==> config.mk <==
export PLATFORM = ihp-sg13g2
export DESIGN_NAME = pipeline_hazard_ctrl
export DESIGN_NICKNAME = d
export VERILOG_FILES = /design/src/rtl/pipeline_hazard_ctrl_pkg.sv /design/src/rtl/pipeline_hazard_ctrl_hazard_detect.sv /design/src/rtl/pipeline_hazard_ctrl.sv
export SDC_FILE = /design/constraint.sdc
export NUM_CORES = 1
export LEC_CHECK = 0
export ABC_AREA = 1
export CORE_MARGIN = 22
export CORE_UTILIZATION = 45
export CTS_CLUSTER_DIAMETER = 50
export DETAILED_ROUTE_END_ITERATION = 10
export DONT_BUFFER_PORTS = 1
export MAX_ROUTING_LAYER = Metal4
export PLACE_DENSITY_LB_ADDON = 0.15
export SETUP_SLACK_MARGIN = 0.05
export SYNTH_ARGS = -nofsm -noshare
export SYNTH_HDL_FRONTEND = slang
export SYNTH_SLANG_ARGS = --single-unit
==> constraint.sdc <==
create_clock -name clk -period 3.5 [get_ports clk]
set_input_delay 0.175 -clock clk [delete_from_list [all_inputs] [get_ports clk]]
set_output_delay 0.175 -clock clk [all_outputs]
set_load 0.02 [all_outputs]
==> src/rtl/pipeline_hazard_ctrl_pkg.sv <==
// Shared types for the pipeline hazard controller.
// Covers the controller state encoding, register addresses and a generic enable flag.
package pipeline_hazard_ctrl_pkg;

   typedef enum logic [1:0] {
      S_INIT      = 2'd0,
      S_RUN       = 2'd1,
      S_DMEM_WAIT = 2'd2,
      S_IDROP     = 2'd3
   } ctrl_state_t;

   typedef logic [4:0] reg_addr_t;

   typedef enum logic {
      EN_OFF = 1'b0,
      EN_ON  = 1'b1
   } enable_t;

endpackage

==> src/rtl/pipeline_hazard_ctrl_hazard_detect.sv <==
// Load-use detector: flags a load in EX whose non-zero rd feeds a source register read in ID.
module pipeline_hazard_ctrl_hazard_detect
   import pipeline_hazard_ctrl_pkg::*;
(
   input  logic      i_id_uses_rs1,
   input  logic      i_id_uses_rs2,
   input  reg_addr_t i_id_rs1,
   input  reg_addr_t i_id_rs2,
   input  reg_addr_t i_ex_rd,
   input  logic      i_ex_mem_read,
   output enable_t   o_load_use
);

   logic w_rs1_hit;
   logic w_rs2_hit;

   assign w_rs1_hit = i_id_uses_rs1 && (i_id_rs1 == i_ex_rd);
   assign w_rs2_hit = i_id_uses_rs2 && (i_id_rs2 == i_ex_rd);

   // x0 is never a true dependency
   assign o_load_use = (i_ex_mem_read && (i_ex_rd != 5'd0) && (w_rs1_hit || w_rs2_hit))
                       ? EN_ON : EN_OFF;

endmodule

==> src/rtl/pipeline_hazard_ctrl.sv <==
// Stall/flush sequencer for the 5-stage pipeline: reset flush, data-memory wait,
// stale-fetch discard after redirects, plus saturating stall/flush counters.
module pipeline_hazard_ctrl
   import pipeline_hazard_ctrl_pkg::*;
#(
   parameter int INIT_FLUSH_CYCLES = 2,
   parameter int CNT_WIDTH         = 32
)
(
   input  logic                 clk,
   input  logic                 rst_n,
   input  logic [4:0]           id_rs1_i,
   input  logic [4:0]           id_rs2_i,
   input  logic                 id_uses_rs1_i,
   input  logic                 id_uses_rs2_i,
   input  logic [4:0]           ex_rd_i,
   input  logic                 ex_mem_read_i,
   input  logic                 ex_redirect_i,
   input  logic                 imem_ready_i,
   input  logic                 dmem_req_i,
   input  logic                 dmem_ready_i,
   output logic                 pc_we_o,
   output logic                 if2id_stall_o,
   output logic                 if2id_flush_o,
   output logic                 id2ex_stall_o,
   output logic                 id2ex_flush_o,
   output logic                 ex2mem_stall_o,
   output logic                 ex2mem_flush_o,
   output logic                 mem2wb_flush_o,
   output logic [1:0]           state_o,
   output logic [CNT_WIDTH-1:0] stall_cycles_o,
   output logic [CNT_WIDTH-1:0] flush_count_o
);

   localparam logic [3:0] INIT_LAST = 4'(INIT_FLUSH_CYCLES - 1);

   ctrl_state_t          r_state;
   ctrl_state_t          w_state_next;
   logic [3:0]           r_init_cnt;
   logic                 r_drop;
   logic                 w_drop_next;
   logic [CNT_WIDTH-1:0] r_stall_cnt;
   logic [CNT_WIDTH-1:0] r_flush_cnt;
   enable_t              w_load_use;
   logic                 w_dmem_busy;
   logic                 w_redirect_taken;
   logic                 w_stall_event;

   pipeline_hazard_ctrl_hazard_detect u_hazard_detect (
      .i_id_uses_rs1 (id_uses_rs1_i),
      .i_id_uses_rs2 (id_uses_rs2_i),
      .i_id_rs1      (id_rs1_i),
      .i_id_rs2      (id_rs2_i),
      .i_ex_rd       (ex_rd_i),
      .i_ex_mem_read (ex_mem_read_i),
      .o_load_use    (w_load_use)
   );

   assign w_dmem_busy = dmem_req_i && !dmem_ready_i;

   // r_drop survives a data-memory wait so the stale fetch is still discarded afterwards
   always_comb begin
      pc_we_o          = 1'b0;
      if2id_stall_o    = 1'b0;
      if2id_flush_o    = 1'b0;
      id2ex_stall_o    = 1'b0;
      id2ex_flush_o    = 1'b0;
      ex2mem_stall_o   = 1'b0;
      ex2mem_flush_o   = 1'b0;
      mem2wb_flush_o   = 1'b0;
      w_state_next     = r_state;
      w_drop_next      = r_drop;
      w_redirect_taken = 1'b0;

      if (r_state == S_INIT) begin
         if2id_flush_o  = 1'b1;
         id2ex_flush_o  = 1'b1;
         ex2mem_flush_o = 1'b1;
         mem2wb_flush_o = 1'b1;
         w_drop_next    = 1'b0;
         if (r_init_cnt == INIT_LAST) begin
            w_state_next = S_RUN;
         end
      end else if (w_dmem_busy) begin
         if2id_stall_o  = 1'b1;
         id2ex_stall_o  = 1'b1;
         ex2mem_stall_o = 1'b1;
         mem2wb_flush_o = 1'b1;
         w_state_next   = S_DMEM_WAIT;
      end else if (r_drop) begin
         if2id_flush_o = 1'b1;
         if (ex_redirect_i) begin
            pc_we_o          = 1'b1;
            id2ex_flush_o    = 1'b1;
            w_redirect_taken = 1'b1;
            w_state_next     = S_IDROP;
         end else if (imem_ready_i) begin
            pc_we_o      = 1'b1;
            w_drop_next  = 1'b0;
            w_state_next = S_RUN;
         end else begin
            w_state_next = S_IDROP;
         end
      end else begin
         w_state_next = S_RUN;
         if (ex_redirect_i) begin
            pc_we_o          = 1'b1;
            if2id_flush_o    = 1'b1;
            id2ex_flush_o    = 1'b1;
            w_redirect_taken = 1'b1;
            if (!imem_ready_i) begin
               w_drop_next  = 1'b1;
               w_state_next = S_IDROP;
            end
         end else if (w_load_use == EN_ON) begin
            if2id_stall_o = 1'b1;
            id2ex_flush_o = 1'b1;
         end else if (!imem_ready_i) begin
            if2id_flush_o = 1'b1;
         end else begin
            pc_we_o = 1'b1;
         end
      end
   end

   assign w_stall_event = !pc_we_o && ((r_state == S_RUN) || (r_state == S_DMEM_WAIT));

   always_ff @(posedge clk or negedge rst_n) begin
      if (!rst_n) begin
         r_state     <= S_INIT;
         r_init_cnt  <= 4'd0;
         r_drop      <= 1'b0;
         r_stall_cnt <= '0;
         r_flush_cnt <= '0;
      end else begin
         r_state <= w_state_next;
         r_drop  <= w_drop_next;
         if ((r_state == S_INIT) && (r_init_cnt != INIT_LAST)) begin
            r_init_cnt <= r_init_cnt + 4'd1;
         end
         if (w_stall_event && (r_stall_cnt != {CNT_WIDTH{1'b1}})) begin
            r_stall_cnt <= r_stall_cnt + 1'b1;
         end
         if (w_redirect_taken && (r_flush_cnt != {CNT_WIDTH{1'b1}})) begin
            r_flush_cnt <= r_flush_cnt + 1'b1;
         end
      end
   end

   assign state_o        = r_state;
   assign stall_cycles_o = r_stall_cnt;
   assign flush_count_o  = r_flush_cnt;

endmodule
; Yosys cells after proc, flatten, opt, wreduce, memory -nomap -nowiden
; Index checks and enable logic that the tools add are counted.
[word_totals]
input_bits = 24
out_inout_bits = 74
regBits = 71
[op_classes]
n_mux = 42
n_eq_ne = 10
addsub = 3
n_reduce_logical = 15
[op_table]
columns = cell, n
row1 = 32-bit by 1-bit adder with 32-bit output (second input constant), 2
row2 = 32-bit != test (second input constant), 2
row3 = 1-bit 2-to-1 mux, 35
row4 = 2-bit 2-to-1 mux, 7
row5 = 5-bit equality test, 2
row6 = 1-bit logical AND, 9
row7 = 5-bit nonzero test, 1
row8 = 4-bit by 1-bit adder with 4-bit output (second input constant), 1
row9 = 4-bit by 1-bit equality test with 1-bit output (second input constant), 1
row10 = 2-bit by 1-bit != test with 1-bit output (second input constant), 2
row11 = 4-bit by 1-bit != test with 1-bit output (second input constant), 1
row12 = 2-bit by 1-bit equality test with 1-bit output (second input constant), 1
row13 = 2-bit equality test (second input constant), 1
row14 = 1-bit logical NOT, 2
row15 = 2-bit logical NOT, 1
row16 = 1-bit logical OR, 2

; Logic depth before layout (Yosys ltp)
; Gate-level depths: netlist (run 1).
[logic_depth]
ltp_word = 13
ltp_mapped = 21
mapped_depth_nobuf = 21

; Modules after synthesis
; From an unflattened synthesis (run 1), not the netlist that was laid out.
[unflattened]
hier_cells = 513
hier_area_um2 = 7420.9
[by_module_without_submodules]
columns = mod, instances, cells_per_inst, area_per_inst_um2
row1 = pipeline_hazard_ctrl, 1, 475, 7070.7
row2 = pipeline_hazard_ctrl_hazard_detect, 1, 38, 350.2

; Worst setup path before layout (run 1)
; OpenSTA, ideal clock, no wires.
[synth_path]
path_type = register to register
startpoint = register r_stall_cnt[0], in the netlist stall_cycles_o[0]
endpoint = register r_stall_cnt[22], in the netlist stall_cycles_o[22]
slack_ps = 1230
setup_ps = 120
path_stages_with_launch = 20
arrival_ps = 2150
path_cell_list = dfrbpq_1 > nand3_1 > nor3_2 > nand4_1 > nor3_2 > nand3_1 > nor2b_2 > nand2_2 > nor2_2 > nand4_1 > nor4_2 > nand2_2 > nor2_2 > nand4_1 > nor2_2 > a21oi_2 > buf_8 > buf_16 > nand2_2 > nand2_2
[synth_via]
elab_chain_cells = 2
word_cells_on_any_way = 3
classes_between = 1 x add/sub / 1 x eq/ne / 1 x reduce/logical
[synth_rtl]
columns = element, line_no
row1 = from (decl), pipeline_hazard_ctrl.sv:42  ; logic [CNT_WIDTH-1:0] r_stall_cnt;
row2 = from (signal assigned), pipeline_hazard_ctrl.sv:142  ; r_stall_cnt <= r_stall_cnt + 1'b1;
row3 = "parallel branches: the longest is 2 deep, another holds 32-bit by 1-bit adder with 32-bit output", n/a
; Parallel ways; which one is timed is not known.
; A chain may end at the register's enable or synchronous reset.

; Worst setup path in the final report (run 1)
[layout_path]
startpoint = register r_stall_cnt[0], in the netlist stall_cycles_o[0]
endpoint = register r_stall_cnt[16], in the netlist stall_cycles_o[16]
; Same word-level chain as after synthesis.

==> results_dict.tcl, run 1 <==
set metrics [dict create \
    fin_crit_ps 2797 \
    finalWirelength_um 13400 \
    final.setup.tns_ps 0 \
    stdcell_count 501 \
    viasPerCell 5.892 \
    fin_util_pct 48.62 \
    final_layout_size_suffix_gt1_share_pct 15.57 \
    htree_levels 4 \
    post-cts-setup-buffers 0 \
    synth_nets 486 \
    dieHeight_um 171.4 \
    ir_drop_v 0.004572 \
    hold_buffers 5 \
    wl_metal3_um 5591 \
    n_antenna_cell 0 \
    metal2Wirelength_um 7723 \
    ys_types 30 \
    grt_pass1_vias 3016 \
    firstDrtPassIters 4 \
    clock-sinks 71 \
    gp_congestion 0.6330 \
    num_vias 2952 \
    placeableCoreArea_um2 15870 \
    crit_type "reg -> reg" \
    placed_cells 461 \
    ant_nets 0 \
    final_nets 518 \
    rsz0062_at_grt "no" \
    critPathLaunchType "register" \
    grt_max_degree 33 \
    drc_errors 0 \
    finalCritPeriodShare_pct 79.90 \
    critPathArrivalTime_ps 3010 \
    numCtsBuffers 17 \
    fmax_mhz 357.6 \
    yosys_warnings 1 \
    die_w_um 171.4 \
    start_util_pct 46.03 \
    ios 98 \
    clk_latency_ps 330 \
    maxCapViolations 0 \
    cts.clk_slew.worst_paths_ps 30 \
    ys_seq_area_share_pct 47.63 \
    root_buffer "buf_4" \
    antenna_found_initial 0 \
    num-fill-cells 914 \
    p_leak_nw 547.9 \
    p_per_area_nw_per_um2 271.9 \
    wl_metal4_um 79 \
    grt.total_usage_pct 8.867 \
    ctsResizeCount 0 \
    tap_cells 0 \
    skew_ps 3.745 \
    ys_ff_latch 71 \
    required_ps 3720 \
    avgSynthCellArea_um2 15.81 \
    worst_pin_slew_ps 470.9 \
    cts_tree "built" \
    syn2layout_area_growth_pct 5.640 \
    ctsLongestPathBuffers 2 \
    drv_fanout 1 \
    syn_area_um2 7303 \
    hp-class "in -> reg" \
    synth_cells 462 \
    violations "max-fanout violations" \
    dr.first_iter.drc_count 128 \
    slew_headroom_pct 81.22 \
    grt-ovfl-total 0 \
    die_area_um2 29370 \
    final-hold-violation-count 0 \
    grt_pass1_wl_um 20400 \
    path_max_fanout 8 \
    total_power_mw 2.098 \
    final_max_slew_viol_count 0 \
    io_buffers 0 \
    hpwl_um 9594 \
    finalSetupViolCount 0 \
    end_kind "register" \
    outcome "finished with violations" \
    rows 33 \
    drt-wirelength-per-cell_um 26.74 \
]
==> metrics by stage <==
stage	hold WS, ps	worst slack, ps	cell area, µm²
final	19.37	703.5	7715
after global routing	4.543	352.9	7715
after CTS	2.313	716.7	7650
after detailed placement	274.0	757.5	7127
after global placement	274.6	791.0	7127
after floorplan	260.5	1230	7303
==> cell usage after synthesis (all sizes together) <==
master,count,area share (%)
a21oi,13,1.8
a221oi,3,0.60
a22oi,2,0.30
and2,3,0.37
and3,2,0.35
buf,11,3.4
dfrbpq,71,48
inv,59,4.5
nand2,122,14
nand2b,4,0.50
nand3,9,1.1
nand4,21,3.1
nor2,40,4.3
nor2b,8,1.1
nor3,19,3.2
nor4,2,0.45
o21ai,17,2.1
xnor2,44,8.7
xor2,12,2.4
==> where the power goes <==
part           internal (mW)  switching, mW  total, mW
clock network          0.352          0.230      0.582
logic                 0.0817          0.141      0.223
registers               1.20         0.0896       1.29
==> sequential cells by signal, summed over array words and instances (netlist names) <==
register        flops
stall_cycles_o     32
r_drop              1
state_o             2
flush_count_o      32
r_init_cnt          4
==> area by class of cell <==
cell class	instances	area [µm²]	share of cell area, %
flip-flops and latches	71	3478	45.08
multi-input cells	321	3250	42.12
clock buffers	17	391.9	5.080
inverters	59	326.6	4.233
repair buffers	24	219.5	2.846
clock inverters	9	48.99	0.6350
==> worst paths after layout <==
kind,cells past startpoint,end,slack (ps),startpoint
worst max-delay path,17,stall_cycles_o[16],700,stall_cycles_o[0]
worst max register to register,17,stall_cycles_o[16],700,stall_cycles_o[0]
min in group asynchronous,1,stall_cycles_o[30],420,rst_n
worst min-delay path,3,state_o[1],20,imem_ready_i
max in group asynchronous,3,stall_cycles_o[6],2480,rst_n
worst min register to register,1,r_init_cnt[2],290,r_init_cnt[2]
==> layout by cell type (no fill, tap or decap) <==
cell,n
xor2_1,12
a22oi_1,2
nand3_1,9
nor3_1,11
nor4_1,1
nand4_1,21
nand2_2,41
buf_1,19
nor2b_2,2
dlygate4sd3_1,5
nor2b_1,6
dfrbpq_1,71
xnor2_1,44
inv_1,67
nor4_2,1
buf_8,16
and2_1,3
a21oi_2,2
inv_4,1
buf_4,1
a221oi_1,3
o21ai_1,17
a21oi_1,11
and3_1,2
nor3_2,8
nand2b_1,4
nor2_2,6
nand2_1,81
nor2_1,34
==> cell families (layout without fill, tap and decap cells) <==
group | count (synthesis) | in the layout | share of synthesized area, %
XOR/XNOR | 56 | 56 | 11.13
AO/OA/AOI/OAI | 35 | 35 | 4.769
flip-flops | 71 | 71 | 47.63
buffers and inverters | 70 | 109 | 7.876
AND/OR/NAND/NOR | 230 | 230 | 28.60
==> worst max-delay path, stage by stage (launching register included) <==
cell	delay (ps)
dfrbpq_1	300
nand2_1	140
nor3_2	110
nand4_1	210
nor3_2	150
nand4_1	170
nor3_1	130
nand4_1	120
nor3_1	120
nand4_1	210
nor3_2	140
nand3_1	170
nor3_2	130
nand2_1	100
nand2_1	140
buf_1	200
nand2_1	90
nand2_2	40
==> layer usage <==
metal | share of wire (%) | track usage, % | up-vias
Metal1 | - | - | 1595
Metal2 | 58 | 16.55 | 1341
Metal3 | 42 | 9.763 | 16
Metal4 | 0.59 | 0 | 0
Metal5 | 0 | - | -
Power figures use the tool's default switching activity.
==> run 2: changes to the inputs <==
--- a/config.mk
+++ b/config.mk
@@ -5,7 +5,7 @@
 export SDC_FILE = /design/constraint.sdc
 export NUM_CORES = 1
 export LEC_CHECK = 0
-export ABC_AREA = 1
+export ABC_AREA = 0
 export CORE_MARGIN = 22
 export CORE_UTILIZATION = 45
 export CTS_CLUSTER_DIAMETER = 50
==> constraint.sdc (replaced) <==
create_clock -name clk -period 2.7 [get_ports clk]
set_input_delay 0.135 -clock clk [delete_from_list [all_inputs] [get_ports clk]]
set_output_delay 0.135 -clock clk [all_outputs]
set_load 0.02 [all_outputs]
==> run 2 against run 1 <==
Effect of this change:
- the run still ends with max-fanout violations unresolved
- final area down 10%
- synthesized cell count down 28%
- synthesized area down 13%
- power up 25%
- critical path depth down 13
- register-to-register slack better by 310 ps
- combinational power down 13%
- via count down 18%
- first-iteration DRC count down 41%
- wire length down 14%
- highest routed layer unchanged
==> results_dict.tcl, run 2 <==
set metrics [dict create \
    final_nets 388 \
    yosysTopAreaCell "dfrbpq_1" \
    placed_area_um2 6318 \
    violations "max-fanout violations" \
    hpwl_um 8266 \
    n_antenna_cell 0 \
    final_max_slew_viol_count 0 \
    final-hold-violation-count 0 \
    synth_common_cells "dfrbpq_1 (71), xnor2_1 (42), xor2_1 (27)" \
    ys_types 30 \
    synth_top_flop_cell "dfrbpq_1" \
    dpl_worst_slack_ps 997.2 \
    r2r_cells 5 \
    crit_type "reg -> out" \
    ys_top_cells_by_area "dfrbpq_1 (55%), xnor2_1 (9.6%), xor2_1 (6.2%), and4_1 (3.4%), nand4_1 (3.4%)" \
    io_buffers 0 \
    drt-wirelength-per-cell_um 31.13 \
    fmax_mhz 589.0 \
    p_per_area_nw_per_um2 380.1 \
    avgSynthCellArea_um2 19.21 \
    clock-sinks 71 \
    ys_ff_latch 71 \
    placeableCoreArea_um2 13890 \
    finalWirelength_um 11550 \
    dr.first_iter.drc_count 75 \
    yosysMostFrequentCell "dfrbpq_1" \
    syn_area_um2 6359 \
    hold_path_depth 2 \
    post-cts-setup-buffers 0 \
    fin_util_pct 49.86 \
    final_common_cell "dfrbpq_1" \
    final.setup.tns_ps 0 \
    grt-ovfl-total 0 \
    slew_headroom_pct 79.16 \
    grt_max_degree 72 \
    firstDrtPassIters 4 \
    synth_cells 331 \
    ctsLongestPathBuffers 2 \
    maxCapViolations 0 \
    ant_nets 0 \
    numCtsBuffers 17 \
    multi_input_area_um2 2736 \
    skew_ps 3.906 \
    dieHeight_um 162.9 \
    synth_top_area_share_pct 54.69 \
    rows 31 \
    mostFrequentLayoutCells "dfrbpq_1 (71), xnor2_1 (42), xor2_1 (27)" \
    final_layout_size_suffix_gt1_share_pct 6.469 \
    ir_drop_v 0.004157 \
    placed_cells 328 \
    gp_congestion 0.6455 \
    clk_latency_ps 330 \
    syn2layout_area_growth_pct 8.930 \
    cts_tree "built" \
    grt.total_usage_pct 8.244 \
    synth_nets 355 \
    yosys_warnings 1 \
    htree_levels 4 \
    finalCritPeriodShare_pct 62.89 \
    stdcell_area_um2 6927 \
    start_util_pct 45.78 \
    register_area_um2 3478 \
    finalSetupViolCount 0 \
    rsz0062_at_grt "no" \
    critPathLaunchType "register" \
    p_leak_nw 468.9 \
    outcome "finished with violations" \
    ios 98 \
    cts.clk_slew.worst_paths_ps 30 \
    ctsResizeCount 0 \
    end_kind "output pin" \
    grt_pass1_vias 2438 \
    antenna_found_initial 0 \
    drv_fanout 1 \
    ys_seq_area_share_pct 54.69 \
    num_vias 2428 \
    fin_ws_ps 1002 \
    path_max_fanout 8 \
    hold_buffers 4 \
    root_buffer "buf_4" \
    grt_pass1_wl_um 17230 \
    num-fill-cells 784 \
    die_area_um2 26530 \
    required_ps 2570 \
    viasPerCell 6.544 \
    die_w_um 162.9 \
    critPathArrivalTime_ps 1560 \
    stdcell_count 371 \
    drc_errors 0 \
    hp-class "in -> reg" \
    worst_pin_slew_ps 522.5 \
    tap_cells 0 \
    fin_crit_ps 1698 \
]
## run 2: changes by cell type after synthesis, sizes merged, moves of 13 or more
cell,change
xor2,+15
and4,+15
nor2,-20
o21ai,-13
nand2,-100
inv,-44
## run 2: layout make-up
class / count / share of cell area, %
repair buffers: 20 / 2.750
inverters: 15 / 1.179
flip-flops and latches: 71 / 50.21
multi-input cells: 239 / 39.50
clock inverters: 9 / 0.7072
clock buffers: 17 / 5.657
## run 2: per-stage QoR
| step | power (mW) | hold WS [ps] |
|---|---|---|
| floorplan | 1.829 | 232.0 |
| detailed placement | 1.887 | 266.9 |
| global route | 2.736 | 20.90 |
| CTS | 2.665 | 0.5954 |
| global placement | 1.881 | 267.6 |
| finish | 2.633 | 38.97 |
## run 2: power by group
| group | switching [mW] | internal [mW] |
|---|---|---|
| clock network | 0.285 | 0.455 |
| logic | 0.112 | 0.0827 |
| registers | 0.147 | 1.55 |
## run 2: final timing paths
kind	from	end	slack (ps)
max reg2reg	flush_count_o[0]	flush_count_o[17]	1010
max	state_o[0]	if2id_flush_o	1000
min	dmem_ready_i	state_o[1]	40
max in group asynchronous	rst_n	stall_cycles_o[19]	1610
min in group asynchronous	rst_n	flush_count_o[13]	520
min reg2reg	r_init_cnt[3]	r_init_cnt[3]	280
## run 2: logic make-up after synthesis
family | synth area share, %
AOI/OAI and AO/OA | 3.308
and+or+nand+nor | 23.40
muxes | 0.5706
xor gates and xnor gates | 15.75
DFF | 54.69
buffers and inverters | 2.282
## run 2: per-layer routing
metal	wire [µm]	global-route usage [%]	share of wire [%]	vias up
Metal1	-	-	-	1281
Metal2	6342	15.54	55	1113
Metal3	4994	8.969	43	34
Metal4	211	0	1.8	0
Metal5	0	-	0	-
## run 2: worst max-delay path: stages (launching register included)
cell and delay, ps:
dfrbpq_1 260, nor2_1 160, buf_1 190, nor2_1 390, a21oi_1 240
==> run 3: changes to the inputs <==
==> constraint.sdc (replaced) <==
create_clock -name clk -period 1.4 [get_ports clk]
set_input_delay 0.07 -clock clk [delete_from_list [all_inputs] [get_ports clk]]
set_output_delay 0.07 -clock clk [all_outputs]
set_load 0.02 [all_outputs]
==> run 3 against run 2 <==
Effect of this change:
- the flow finishes with violations (max-fanout violations, negative setup slack)
- sequential share of layout area decreased by 6.1 points
- register-to-register slack worse by 1000 ps
- wire length increased by 7.4%
- largest power group unchanged
- count of clock-buffer cells in the layout up 6
- critical path type is now reg -> reg
- clock power up 100%
- clock skew is 0.94 ps higher
==> results_dict.tcl, run 3 (same netlist as run 2, synthesis figures left out) <==
set metrics [dict create \
    final.setup.tns_ps -1.137 \
    required_ps 1600 \
    maxCapViolations 0 \
    slew_headroom_pct 84.26 \
    ios 98 \
    rows 31 \
    drv_fanout 2 \
    fmax_mhz 713.7 \
    ctsLongestPathBuffers 2 \
    critPathLaunchType "register" \
    num_vias 2718 \
    worstReg2RegEnd "stall_cycles_o[27]" \
    root_buffer "buf_4" \
    start_util_pct 45.78 \
    finalCritPeriodShare_pct 100.1 \
    grt-ovfl-total 0 \
    end_kind "register" \
    grt.total_usage_pct 8.836 \
    hpwl_um 9212 \
    num-fill-cells 756 \
    holdCritStartpoint "ex_redirect_i" \
    clk_latency_ps 330 \
    final_common_cell "buf_1" \
    finalWirelength_um 12400 \
    ant_nets 0 \
    dr.first_iter.drc_count 95 \
    tap_cells 0 \
    final_max_slew_viol_count 0 \
    ir_drop_v 0.007660 \
    clock-sinks 71 \
    outcome "finished with violations" \
    cts.clk_slew.worst_paths_ps 40 \
    p_per_area_nw_per_um2 674.6 \
    mostFrequentLayoutCells "buf_1 (106), dfrbpq_1 (54), xnor2_1 (42)" \
    finalSetupViolCount 1 \
    gp_congestion 0.6757 \
    multi_input_area_um2 2887 \
    r2r-start "stall_cycles_o[17]" \
    metal2Wirelength_um 6872 \
    rsz0062_at_grt "yes" \
    fin_crit_ps 1401 \
    dpl_worst_slack_ps -23.89 \
    io_buffers 0 \
    final_nets 485 \
    critPathArrivalTime_ps 1610 \
    startpoint "stall_cycles_o[17]" \
    dieHeight_um 162.9 \
    r2r_cells 7 \
    skew_ps 4.842 \
    drc_errors 0 \
    grt_pass1_vias 2804 \
    r2r_slack_ps -1 \
    final-hold-violation-count 0 \
    antenna_found_initial 0 \
    drt-wirelength-per-cell_um 26.15 \
    die_w_um 162.9 \
    path_max_fanout 5 \
    placeableCoreArea_um2 13890 \
    p_leak_nw 413.3 \
    firstDrtPassIters 4 \
    syn2layout_area_growth_pct 25.08 \
    final_layout_size_suffix_gt1_share_pct 17.30 \
    viasPerCell 5.734 \
    grt_pass1_wl_um 18780 \
    register_area_um2 3509 \
    routed.top_layer "Metal4" \
    wl_metal4_um 85 \
    htree_levels 4 \
    numCtsBuffers 17 \
    cp-endpoint "stall_cycles_o[27]" \
    die_area_um2 26530 \
    wl_metal3_um 5439 \
    crit_type "reg -> reg" \
    total_power_mw 5.366 \
    n_antenna_cell 0 \
    grt_max_degree 72 \
    violations "max-fanout violations, negative setup slack" \
    fin_ws_ps -1.137 \
    worst_pin_slew_ps 394.8 \
    hp-class "in -> reg" \
    holdWs_ps 139.2 \
    cts_tree "built" \
]
## run 3: metal layers
| metal | vias to the layer above | global-route usage (%) |
|---|---|---|
| Metal5 | - | - |
| Metal4 | 0 | 0 |
| Metal3 | 15 | 10.27 |
| Metal2 | 1210 | 15.80 |
| Metal1 | 1493 | - |
## run 3: repair_timing
| item | in CTS | in global routing |
|---|---|---|
| endpoints found under the setup margin | 25 | 53 |
| pin swaps | 8 | 21 |
| hold buffers | 4 | 2 |
| setup buffers | 7 | 19 |
| hold endpoints to repair | 74 | 71 |
| gates resized for setup | 3 | 39 |
## run 3: through the flow
step | utilization (%) | cell area, µm² | std cells
2_1_floorplan | - | 6398 | 331
3_3_place_gp | 50.11 | 6962 | 411
3_5_place_dp | 50.11 | 6962 | 411
4_1_cts | 54.50 | 7571 | 454
5_1_grt | 57.25 | 7954 | 474
6_report | 57.25 | 7954 | 474
## run 3: worst min path at each step
| stage | end | slack [ps] | depth (start not counted) |
|---|---|---|---|
| finish | stall_cycles_o[30] | 140 | 4 |
| global route | stall_cycles_o[30] | 150 | 4 |
| CTS | flush_count_o[17] | -140 | 0 |
| detailed placement | flush_count_o[17] | 200 | 0 |
| global placement | flush_count_o[16] | 200 | 0 |
| floorplan | flush_count_o[10] | 170 | 0 |
## run 3: power breakdown
part / total, mW / internal, mW / switching (mW)
clock network: 1.50 / 0.926 / 0.576
registers: 3.08 / 3.02 / 0.0603
logic: 0.785 / 0.277 / 0.509
total: 5.37 / 4.22 / 1.14
## run 3: area by class of cell
| type | count | share of cell area, % |
|---|---|---|
| Inverter | 15 | 1.026 |
| Multi-Input combinational cell | 239 | 36.29 |
| Sequential cell | 71 | 44.11 |
| Timing Repair Buffer | 117 | 12.48 |
| Clock buffer | 23 | 5.474 |
| Clock inverter | 9 | 0.6159 |
## run 3: critical path, cell delays in order (launching register included)
cell	delay (ps)
dfrbpq_1	180
nand4_1	220
nor4_2	210
nand3_1	120
or4_1	250
buf_2	120
nor3_2	80
xor2_1	100
